$ cat config.mk
export PLATFORM = asap7
export DESIGN_NAME = uart_tx_frame
export DESIGN_NICKNAME = d
export VERILOG_FILES = /design/src/rtl/uart_tx_frame.sv
export SDC_FILE = /design/constraint.sdc
export NUM_CORES = 1
export LEC_CHECK = 0
export BUFFER_PORTS_ARGS = -buffer_cell BUFx2_ASAP7_75t_R
export CORE_MARGIN = 1.5
export CORE_UTILIZATION = 59
export CORNER = WC
export DETAILED_ROUTE_END_ITERATION = 10
export HOLD_SLACK_MARGIN = 3.0
export PLACE_DENSITY = 0.79
export SLEW_MARGIN = 15
export SYNTH_ARGS = -nofsm -noshare
export SYNTH_HDL_FRONTEND = slang
export SYNTH_SLANG_ARGS = --single-unit
$ cat constraint.sdc
# times in ps, capacitances in fF
create_clock -name clk_25mhz -period 564 [get_ports clk_25mhz]
set_clock_uncertainty 10 [all_clocks]
set_input_delay 112.8 -clock clk_25mhz [delete_from_list [all_inputs] [get_ports clk_25mhz]]
set_output_delay 112.8 -clock clk_25mhz [all_outputs]
set_load 3 [all_outputs]
$ cat src/rtl/uart_tx_frame.sv
// UART transmitter: DATA_BITS data bits LSB first, STOP_BITS stop bits, valid/ready input with zero-gap chaining.
// Define UART_TX_PARITY_EN to insert a parity bit (even, or odd when PARITY_ODD=1) between data and stop.
module uart_tx_frame #(
    parameter int DIVIDER    = 217,
    parameter int DATA_BITS  = 8,
    parameter int STOP_BITS  = 1,
    parameter int PARITY_ODD = 0
) (
    input  logic                 clk_25mhz,
    input  logic                 resetn,
    input  logic [DATA_BITS-1:0] in_data,
    input  logic                 in_valid,
    output logic                 in_ready,
    output logic                 tx,
    output logic                 busy,
    output logic                 tx_done
);

    localparam int BIT_W  = $clog2(DATA_BITS + 1);
    localparam int BAUD_W = $clog2(DIVIDER);

    localparam logic [BAUD_W-1:0] BAUD_LAST = BAUD_W'(DIVIDER - 1);
    localparam logic [BIT_W-1:0]  DATA_LAST = BIT_W'(DATA_BITS - 1);
    localparam logic [BIT_W-1:0]  STOP_LAST = BIT_W'(STOP_BITS - 1);

    if (DATA_BITS < 5 || DATA_BITS > 9) begin : g_bad_data_bits
        $error("uart_tx_frame: DATA_BITS must be 5..9");
    end
    if (STOP_BITS < 1 || STOP_BITS > 2) begin : g_bad_stop_bits
        $error("uart_tx_frame: STOP_BITS must be 1 or 2");
    end
    if (DIVIDER < 2) begin : g_bad_divider
        $error("uart_tx_frame: DIVIDER must be at least 2");
    end
    if (PARITY_ODD < 0 || PARITY_ODD > 1) begin : g_bad_parity_odd
        $error("uart_tx_frame: PARITY_ODD must be 0 or 1");
    end

    typedef enum logic [2:0] {
        S_IDLE,
        S_START,
        S_DATA,
        S_PARITY,
        S_STOP
    } state_t;

    state_t               r_state,    w_state_next;
    logic [BAUD_W-1:0]    r_baud_cnt, w_baud_next;
    logic [BIT_W-1:0]     r_bit_cnt,  w_bit_next;
    logic [DATA_BITS-1:0] r_shift,    w_shift_next;
    logic                 r_tx,       w_tx_next;
`ifdef UART_TX_PARITY_EN
    logic                 r_parity,   w_parity_next;
`endif

    logic w_bit_end;
    logic w_last_stop;
    logic w_accept;

    assign w_bit_end   = (r_baud_cnt == BAUD_LAST);
    assign w_last_stop = (r_state == S_STOP) && w_bit_end && (r_bit_cnt == STOP_LAST);
    assign w_accept    = in_valid && in_ready;

    assign in_ready = (r_state == S_IDLE) || w_last_stop;
    assign busy     = (r_state != S_IDLE);
    assign tx       = r_tx;
    // A reset landing on the final stop cycle must not leak a completion pulse.
    assign tx_done  = w_last_stop && resetn;

    always_comb begin
        // NOTE: every next-state signal gets a default first, so no path through the case infers a latch.
        w_state_next = r_state;
        w_baud_next  = w_bit_end ? '0 : r_baud_cnt + 1'b1;
        w_bit_next   = r_bit_cnt;
        w_shift_next = r_shift;
        w_tx_next    = r_tx;
`ifdef UART_TX_PARITY_EN
        w_parity_next = r_parity;
`endif

        case (r_state)
            S_IDLE: begin
                w_baud_next = '0;
                w_tx_next   = 1'b1;
            end
            S_START: begin
                if (w_bit_end) begin
                    w_state_next = S_DATA;
                    w_bit_next   = '0;
                    w_tx_next    = r_shift[0];
                end
            end
            S_DATA: begin
                if (w_bit_end) begin
                    if (r_bit_cnt == DATA_LAST) begin
                        w_bit_next = '0;
`ifdef UART_TX_PARITY_EN
                        w_state_next = S_PARITY;
                        w_tx_next    = r_parity;
`else
                        w_state_next = S_STOP;
                        w_tx_next    = 1'b1;
`endif
                    end else begin
                        w_bit_next   = r_bit_cnt + 1'b1;
                        w_shift_next = r_shift >> 1;
                        w_tx_next    = r_shift[1];
                    end
                end
            end
`ifdef UART_TX_PARITY_EN
            S_PARITY: begin
                if (w_bit_end) begin
                    w_state_next = S_STOP;
                    w_bit_next   = '0;
                    w_tx_next    = 1'b1;
                end
            end
`endif
            S_STOP: begin
                if (w_bit_end) begin
                    if (r_bit_cnt == STOP_LAST) begin
                        w_state_next = S_IDLE;
                        w_tx_next    = 1'b1;
                    end else begin
                        w_bit_next = r_bit_cnt + 1'b1;
                    end
                end
            end
            default: begin
                w_state_next = S_IDLE;
                w_tx_next    = 1'b1;
            end
        endcase

        // Accept overrides the above, which is what lets STOP chain straight into START.
        if (w_accept) begin
            w_state_next = S_START;
            w_baud_next  = '0;
            w_bit_next   = '0;
            w_shift_next = in_data;
            w_tx_next    = 1'b0;
`ifdef UART_TX_PARITY_EN
            w_parity_next = (^in_data) ^ 1'(PARITY_ODD);
`endif
        end
    end

    always_ff @(posedge clk_25mhz) begin
        if (!resetn) begin
            r_state    <= S_IDLE;
            r_baud_cnt <= '0;
            r_bit_cnt  <= '0;
            r_shift    <= '0;
            r_tx       <= 1'b1;
`ifdef UART_TX_PARITY_EN
            r_parity   <= 1'b0;
`endif
        end else begin
            r_state    <= w_state_next;
            r_baud_cnt <= w_baud_next;
            r_bit_cnt  <= w_bit_next;
            r_shift    <= w_shift_next;
            r_tx       <= w_tx_next;
`ifdef UART_TX_PARITY_EN
            r_parity   <= w_parity_next;
`endif
        end
    end

endmodule

==> run_results.csv, run 1 <==
group,metric,value,unit
status,status,"finished clean",
detailed_routing,dr.pass1.iters,3,
clock_tree,cts.sinks,24,
placement,place_ws,75.6,ps
placement,dp_hpwl,263,um
critical_path,rrSetupSlack,84,ps
layout,fill_cells,169,
detailed_routing,avgViaCountPerCell,6.53,
grt,grt_first_pass_wirelength,593,um
timing,period_minus_slack,552,ps
timing,post-route-period-util,97.8,%
timing,worst_hold_slack,75.7,ps
grt,grt_start_max_net_pins,15,
synthesis,ys_seq_area_share,33.1,%
clock_tree,clk_pin_slew_worst_paths,61,ps
synthesis,postSynthAreaPerCell,0.120,um^2
timing,worstMarginPinSlew,174,ps
clock_tree,clkLatencyLatePin,72,ps
pwr,p_per_area,3120,nW/um^2
critical_path,worstPathMaxFanout,5,
timing,maxSlewHeadroom,45.7,%
layout,diodes,0,
floorplanning,ios,15,
timing,max_freq,1810,MHz
synthesis,syn_nets,187,
detailed_routing,wl_m3,165,um
critical_path,rr_worst_depth,7,
floorplanning,fp.dieH,8.99,um
clock_tree,htreeDepth,1,
grt,grt_remaining_overflow,0,
placement,numPortBuffers,14,
layout,drive_gt1_share,43.1,%
detailed_routing,first_iter_violations,34,
timing,report.final.slew_viol_count,0,
critical_path,crit_path_end_kind,"primary output",
timing,worst_slack,12.3,ps
synthesis,synth_top_cell_area_share,33.1,%
hold_path,worstHoldPathType,"in -> reg",
placement,dp.cells,221,
placement,gp_congestion,0.520,
clock_tree,tritoncts,"done",
floorplanning,rows,21,
critical_path,r2r-end,"r_shift[5]",
critical_path,startpoint_type,"flop",
layout,nets,200,
pwr,leakagePower,295,nW
detailed_routing,wl_per_cell,1.54,um
synthesis,yosysUniqueCellTypes,33,
grt,track_usage,5.61,%
synthesis,yosys-top-cells-area,"DFFHQNx1 (33%), NAND2x1 (6.6%), AND2x2 (6.2%)",
critical_path,required,441,ps
clock_tree,hold_buffers,0,
detailed_routing,drt_wl_total,355,um
hold_path,holdCritStartpoint,"resetn",
detailed_routing,drcViolationCount,0,
timing,hold_viol_final,0,
critical_path,critPathArrivalTime,429,ps
layout,instances_no_fill,230,
critical_path,r2r_start,"r_bit_cnt[0]",
pwr,ir_worst_vdd,997,uV
layout,final_cell_mix,"BUFx2 (24), DFFHQNx1 (23), INVx1 (20)",
layout,syn2layout_area_growth,8.54,%
clock_tree,cts_buffers,3,
critical_path,timing.setup.critical_path_class,"reg -> out",
detailed_routing,vias,1502,
hold_path,worstHoldEndpoint,"r_state[0]",
synthesis,yosys_warnings,1,
hold_path,worstHoldPathCells,2,
floorplanning,fp.dieW,8.99,um
clock_tree,clock_path_buffers,2,
layout,final_common_cell,"BUFx2",
synthesis,syn_inst,176,
grt,grt_pass1_vias,1396,
floorplanning,start_util,62.9,%
floorplanning,die-area,80.8,um^2
detailed_routing,dr_wl_m4,31,um
floorplanning,core_area,33.7,um^2
job,maxCapViolCount,0,
detailed_routing,postRouteAntennaNets,0,
clock_tree,cts_root_buffer,"BUFx2",
synthesis,ys_ff_latch,24,
detailed_routing,wl_m2,148,um
layout,final_util,68.2,%
synthesis,synth_top_area_cell,"DFFHQNx1",
timing,finalSetupViolations,0,
synthesis,syn_area,21.2,um^2
## Yosys cell counts
master     n
AND5x1     1
OA21x2    11
OR2x2     10
OAI21x1    4
NAND2x1   16
OR5x2      1
XNOR2x2    1
INVx1     20
OA211x2    2
AO32x1     7
BUFx3      7
INVx4      2
AO31x2     1
XOR2x2     3
AOI211x1   1
OR4x2      1
AND2x2    15
BUFx4f     1
AOI21x1    2
AO21x1     5
OA33x2     1
INVx2      1
OR4x1      5
OR3x1      4
NOR2x1     1
OR5x1      1
AND3x1    13
AND4x2     4
BUFx2      3
DFFHQNx1  24
AND4x1     4
AND2x4     1
BUFx6f     3
## state kept, by name (all words and copies together) (netlist names)
name        flops
r_bit_cnt       4
r_baud_cnt      8
tx              1
r_state         3
r_shift         8
## layout make-up
cell class              instances  area, um^2  area share (%)
well taps                      42        1.22            5.33
inverters                      23        1.11            4.82
clock buffers                   4       0.335            1.46
repair buffers                 22        1.62            7.04
flip-flops and latches         24        7.01            30.5
multi-input cells             115        11.7            50.8
## routing by layer
metal	part of all wire, %	track usage [%]	vias to the layer above
M1	-	-	623
M2	42	13.4	790
M3	46	10.4	82
M4	8.7	1.67	7
M5	2.8	1.84	0
M6	0	0	0
M7	0	0	-
## report_power, final
part	leakage, nW	total [mW]	switching [mW]	internal, mW
Clock	4.71	0.0184	0.0116	0.00681
Combinational	227	0.0108	0.00495	0.00565
Sequential	63.7	0.0424	0.00116	0.0411
## stage by stage
stage	cell area [um^2]	power [mW]	TNS, ps
after floorplan	21.2	0.0538	0
after global placement	22.2	0.0543	0
after detailed placement	22.2	0.0545	0
after CTS	22.6	0.0718	0
after global routing	23.0	0.0738	-0.380
final	23.0	0.0716	0
## how the worst max path moves through the flow
stage,endpoint,startpoint,depth (start not counted)
after floorplan,r_shift[4],r_bit_cnt[0],7
after global placement,in_ready,r_state[0],5
after detailed placement,in_ready,r_state[0],5
after CTS,in_ready,r_state[0],5
after global routing,in_ready,r_bit_cnt[2],5
final,in_ready,r_bit_cnt[2],5
## cell families after synthesis
| kind of cell | Yosys count | synth area share (%) |
|---|---|---|
| compound gates | 34 | 18.3 |
| xor+xnor | 4 | 3.03 |
| buf+inv | 37 | 11.8 |
| flops | 24 | 33.1 |
| simple gates | 77 | 33.9 |
## worst max-delay path, cell delays in order (launching register included)
cell      delay, ps
DFFHQNx1        114
NAND2x1          21
OR5x1            82
OA33x2           72
INVx2            26
BUFx2            41
## timing repair
action,in CTS,in global routing
setup buffers,0,5
resized for setup,1,0
endpoints found under the setup margin,1,1
No activity file was read; power rests on OpenSTA's default activity.
==> run 2: changes to the inputs <==
--- a/config.mk
+++ b/config.mk
@@ -5,13 +5,16 @@
 export SDC_FILE = /design/constraint.sdc
 export NUM_CORES = 1
 export LEC_CHECK = 0
+export ABC_CLOCK_PERIOD_IN_PS = 564
 export BUFFER_PORTS_ARGS = -buffer_cell BUFx2_ASAP7_75t_R
+export CELL_PAD_IN_SITES_DETAIL_PLACEMENT = 1
+export CELL_PAD_IN_SITES_GLOBAL_PLACEMENT = 1
 export CORE_MARGIN = 1.5
-export CORE_UTILIZATION = 59
+export CORE_UTILIZATION = 46
 export CORNER = WC
 export DETAILED_ROUTE_END_ITERATION = 10
 export HOLD_SLACK_MARGIN = 3.0
-export PLACE_DENSITY = 0.79
+export PLACE_DENSITY_LB_ADDON = 0.1
 export SLEW_MARGIN = 15
 export SYNTH_ARGS = -nofsm -noshare
 export SYNTH_HDL_FRONTEND = slang
==> run_results.csv, run 2 (synthesis gave the netlist of run 1 again) <==
group,metric,value,unit
status,status,"finished clean",
detailed_routing,first_iter_violations,25,
critical_path,crit_path_end_kind,"primary output",
grt,grt_start_max_net_pins,15,
layout,drive_gt1_share,43.4,%
layout,final_util,53.0,%
pwr,p_sw,18.0,uW
pwr,p_per_area,3000,nW/um^2
floorplanning,ios,15,
detailed_routing,postRouteAntennaNets,0,
layout,nets,202,
critical_path,r2r_start,"r_bit_cnt[2]",
timing,period_minus_slack,545,ps
critical_path,path_common_cell,"BUFx2",
pwr,internal-power,51.3,uW
pwr,switching_share,25.8,%
layout,final_common_cell,"BUFx2",
critical_path,rrSetupSlack,88,ps
clock_tree,cts_buffers,3,
detailed_routing,drt_wl_total,417,um
layout,final_cell_mix,"BUFx2 (27), DFFHQNx1 (23), INVx1 (20)",
grt,grt_pass1_vias,1519,
job,maxCapViolCount,0,
floorplanning,rows,24,
layout,diodes,0,
placement,dp_hpwl,315,um
critical_path,rr_worst_depth,7,
detailed_routing,drcViolationCount,0,
detailed_routing,vias,1540,
timing,max_freq,1840,MHz
critical_path,critPathArrivalTime,422,ps
floorplanning,start_util,48.4,%
timing,finalSetupViolations,0,
layout,syn2layout_area_growth,9.50,%
critical_path,timing.setup.critical_path_class,"reg -> out",
clock_tree,clkLatencyLatePin,73,ps
critical_path,critPathSlowestCell,"DFFHQNx1",
grt,grt_first_pass_wirelength,687,um
floorplanning,fp.dieH,9.78,um
timing,rsz0062_at_grt,"no",
placement,place_ws,73.1,ps
pwr,power_frac_clock,22.9,%
pwr,leakagePower,296,nW
layout,final_area,23.2,um^2
grt,track_usage,5.33,%
layout,fill_cells,320,
pwr,pwr-share-seq,61.0,%
hold_path,worstHoldPathType,"in -> reg",
floorplanning,fp.dieW,9.78,um
clock_tree,cts.sinks,24,
pwr,ir_worst_vdd,773,uV
placement,numPortBuffers,14,
clock_tree,cts_root_buffer,"BUFx2",
layout,multiInputGateArea,11.7,um^2
timing,worst_slack,19.5,ps
hold_path,worstHoldPathCells,2,
critical_path,crit_chain,"BUFx2 > AND4x1 > AND4x2 > AND3x1 > BUFx2",
timing,post-route-period-util,96.5,%
timing,worstMarginPinSlew,175,ps
layout,top_regs,"r_baud_cnt (8), r_shift (8), r_bit_cnt (4)",
clock_tree,htreeDepth,1,
timing,maxSlewHeadroom,45.3,%
grt,grt_remaining_overflow,0,
pwr,p_comb_share,16.1,%
critical_path,max_stage_delay,113,ps
timing,hold_viol_final,0,
placement,dpl_cell_area,22.4,um^2
floorplanning,core_area,43.7,um^2
detailed_routing,dr.pass1.iters,4,
critical_path,required,441,ps
placement,gp_congestion,0.509,
floorplanning,die-area,95.7,um^2
placement,dp.cells,227,
critical_path,startpoint_type,"flop",
detailed_routing,wl_per_cell,1.76,um
detailed_routing,avgViaCountPerCell,6.50,
layout,instances_no_fill,237,
hold_path,holdCritStartpoint,"resetn",
clock_tree,clock_path_buffers,2,
critical_path,worstPathMaxFanout,5,
clock_tree,clk_pin_slew_worst_paths,63,ps
timing,finalSetupTns,0,ps
critical_path,r2r-end,"r_shift[4]",
layout,area.sequential,7.01,um^2
clock_tree,tritoncts,"done",
hold_path,worstHoldEndpoint,"r_state[0]",
timing,report.final.slew_viol_count,0,
[run 2: worst max path at each step]
stage	depth (start not counted)	end	slack (ps)	start
floorplan	7	r_shift[4]	122	r_bit_cnt[0]
global placement	5	in_ready	80	r_state[0]
detailed placement	5	in_ready	73	r_state[0]
CTS	5	in_ready	3	r_bit_cnt[0]
global route	5	tx_done	2	r_bit_cnt[1]
finish	5	tx_done	19	r_bit_cnt[0]
[run 2: cell type report]
cell class / count / area share, %
Clock buffer: 3 / 0.943
Inverter: 23 / 4.84
Multi-Input combinational cell: 115 / 50.4
Sequential cell: 24 / 30.3
Tap cell: 48 / 6.04
Timing Repair Buffer: 24 / 7.55
[run 2: power groups by stage]
stage	Combinational (mW)	Sequential, mW	Clock (mW)
after floorplan	0.0101	0.0437	0
after global placement	0.0102	0.0442	0
after detailed placement	0.0105	0.0443	0
after CTS	0.0109	0.0424	0.0165
after global routing	0.0117	0.0425	0.0174
final	0.0112	0.0424	0.0159
[run 2: stage by stage]
stage	hold slack, ps	total power [mW]
after floorplan	90.3	0.0538
after global placement	96.5	0.0544
after detailed placement	97.7	0.0547
after CTS	73.8	0.0698
after global routing	69.8	0.0716
final	75.8	0.0695
[run 2: worst max-delay path: cells and delay by family (launching register included)]
kind	cells	cell delay (ps)
buffers and inverters	2	81
DFF	1	113
and+or+nand+nor	3	155
[run 2: routing by layer]
layer	track usage [%]	wire (um)	part of all wire (%)	up-vias
M3	10.7	202	48	62
M5	1.25	8	1.9	0
M1	-	-	-	626
M4	1.96	31	7.4	9
M6	0	0	0	0
M7	0	0	0	-
M2	11.8	173	41	843
[run 2: what timing repair did]
item                       in CTS  in global routing
hold buffers                    0                  0
pin swaps                       0                  1
gates resized for setup         1                  1
setup endpoints to repair       1                  1
setup buffers                   1                  6
==> run 3: changes to the inputs <==
--- a/config.mk
+++ b/config.mk
@@ -12,8 +12,10 @@
 export CORE_MARGIN = 1.5
 export CORE_UTILIZATION = 46
 export CORNER = WC
+export CTS_BUF_LIST = BUFx4_ASAP7_75t_R BUFx8_ASAP7_75t_R BUFx16f_ASAP7_75t_R
 export DETAILED_ROUTE_END_ITERATION = 10
 export HOLD_SLACK_MARGIN = 3.0
+export MAX_ROUTING_LAYER = M5
 export PLACE_DENSITY_LB_ADDON = 0.1
 export SLEW_MARGIN = 15
 export SYNTH_ARGS = -nofsm -noshare
==> run_results.csv, run 3 (synthesis gave the netlist of run 1 again) <==
group,metric,value,unit
detailed_routing,drcViolationCount,0,
pwr,pwr-share-seq,58.6,%
timing,finalSetupViolations,0,
floorplanning,core_area,43.7,um^2
grt,track_usage,6.89,%
floorplanning,ios,15,
pwr,switching_share,24.9,%
clock_tree,hold_buffers,0,
critical_path,r2r-end,"r_shift[4]",
hold_path,worstHoldPathCells,2,
detailed_routing,avgViaCountPerCell,6.60,
clock_tree,htreeDepth,1,
timing,finalSetupTns,0,ps
detailed_routing,postRouteAntennaNets,0,
detailed_routing,first_iter_violations,48,
layout,multiInputGateArea,11.7,um^2
hold_path,worstHoldEndpoint,"r_state[0]",
floorplanning,fp.dieW,9.78,um
job,maxCapViolCount,0,
timing,max_freq,1800,MHz
floorplanning,fp.dieH,9.78,um
pwr,p_per_area,3150,nW/um^2
layout,top_regs,"r_baud_cnt (8), r_shift (8), r_bit_cnt (4)",
clock_tree,cts_buffers,3,
grt,grt_pass1_vias,1489,
layout,fill_cells,325,
critical_path,max_stage_delay,115,ps
layout,nets,200,
clock_tree,cts_root_buffer,"BUFx4",
timing,hold_viol_final,0,
clock_tree,clk_pin_slew_worst_paths,39,ps
hold_path,holdCritStartpoint,"resetn",
timing,report.final.slew_viol_count,0,
layout,area.sequential,7.01,um^2
placement,dp.cells,227,
critical_path,path_buf_inv,3,
placement,place_ws,73.4,ps
critical_path,timing.setup.critical_path_class,"reg -> out",
hold_path,worstHoldPathType,"in -> reg",
timing,period_minus_slack,556,ps
detailed_routing,dr.pass1.iters,2,
pwr,p_comb_share,14.6,%
timing,rsz0062_at_grt,"no",
timing,worstMarginPinSlew,176,ps
pwr,ir_worst_vdd,724,uV
layout,final_common_cell,"DFFHQNx1",
placement,dp_hpwl,318,um
floorplanning,die-area,95.7,um^2
detailed_routing,wl_per_cell,1.77,um
detailed_routing,vias,1550,
critical_path,startpoint_type,"flop",
layout,drive_gt1_share,42.8,%
pwr,internal-power,54.3,uW
pwr,power_frac_clock,26.7,%
floorplanning,start_util,48.4,%
critical_path,rr_worst_depth,5,
placement,numPortBuffers,14,
clock_tree,cts.sinks,24,
grt,grt_remaining_overflow,0,
grt,grt_first_pass_wirelength,679,um
timing,post-route-period-util,98.5,%
status,status,"finished clean",
critical_path,required,441,ps
critical_path,crit_path_end_kind,"primary output",
detailed_routing,drt_wl_total,417,um
critical_path,crit_chain,"INVx4 > OR5x1 > OA33x2 > INVx2 > BUFx2",
pwr,p_sw,18.1,uW
grt,grt_start_max_net_pins,15,
critical_path,worstPathMaxFanout,8,
layout,instances_no_fill,235,
critical_path,rrSetupSlack,98,ps
clock_tree,tritoncts,"done",
layout,final_cell_mix,"DFFHQNx1 (23), BUFx2 (22), INVx1 (20)",
clock_tree,clkLatencyLatePin,77,ps
critical_path,critPathArrivalTime,433,ps
clock_tree,clock_path_buffers,2,
layout,syn2layout_area_growth,9.16,%
critical_path,critPathSlowestCell,"DFFHQNx2",
pwr,leakagePower,295,nW
critical_path,critical_path.top_delay_family,"flip-flops",
floorplanning,rows,24,
placement,gp_congestion,0.568,
timing,maxSlewHeadroom,45.0,%
timing,worst_slack,8.39,ps
critical_path,r2r_start,"r_baud_cnt[0]",
layout,diodes,0,
run 3: cell type report:
type / instances / share of cell area (%)
repair buffers: 22 / 6.94
clock buffers: 3 / 1.32
well taps: 48 / 6.06
flip-flops and latches: 24 / 30.3
multi-input cells: 115 / 50.5
inverters: 23 / 4.79
run 3: what timing repair did:
action,in CTS,in global routing
endpoints found under the setup margin,1,1
resized for setup,1,0
cloned,0,0
setup buffers,0,5
run 3: how the worst max path moves through the flow:
stage,from,end,slack (ps),cells after the start
after CTS,r_state[0],in_ready,2,5
after global placement,r_state[0],in_ready,80,5
after global routing,r_state[0],in_ready,0.2,5
after floorplan,r_bit_cnt[0],r_shift[4],122,7
after detailed placement,r_state[0],in_ready,73,5
final,r_state[0],in_ready,8,5
run 3: per-layer routing:
layer	wire (um)	GRT usage, %
M7	0	-
M6	0	-
M5	13	1.81
M4	28	1.71
M3	198	10.1
M2	176	12.2
run 3: worst reg2reg max path, stage by stage, from the launching register on:
cell and delay [ps]:
DFFHQNx1 110, AND4x1 87, AND4x1 130, BUFx2 68, NAND2x1 15, AO32x1 46
run 3: power by group through the flow:
stage / combinational [mW] / clock, mW / sequential, mW
2_1_floorplan: 0.0101 / 0 / 0.0437
3_5_place_dp: 0.0105 / 0 / 0.0443
3_3_place_gp: 0.0102 / 0 / 0.0442
4_1_cts: 0.0105 / 0.0196 / 0.0427
6_report: 0.0106 / 0.0194 / 0.0426
5_1_grt: 0.0112 / 0.0204 / 0.0427
run 3: metrics by stage:
| stage | hold WS, ps | power, mW | utilization, % | cell area (um^2) |
|---|---|---|---|---|
| after global routing | 76.8 | 0.0742 | 52.8 | 23.1 |
| after global placement | 96.5 | 0.0544 | 51.3 | 22.4 |
| final | 75.2 | 0.0727 | 52.8 | 23.1 |
| after floorplan | 90.3 | 0.0538 | - | 21.2 |
| after detailed placement | 98.5 | 0.0547 | 51.3 | 22.4 |
| after CTS | 75.8 | 0.0728 | 52.0 | 22.7 |
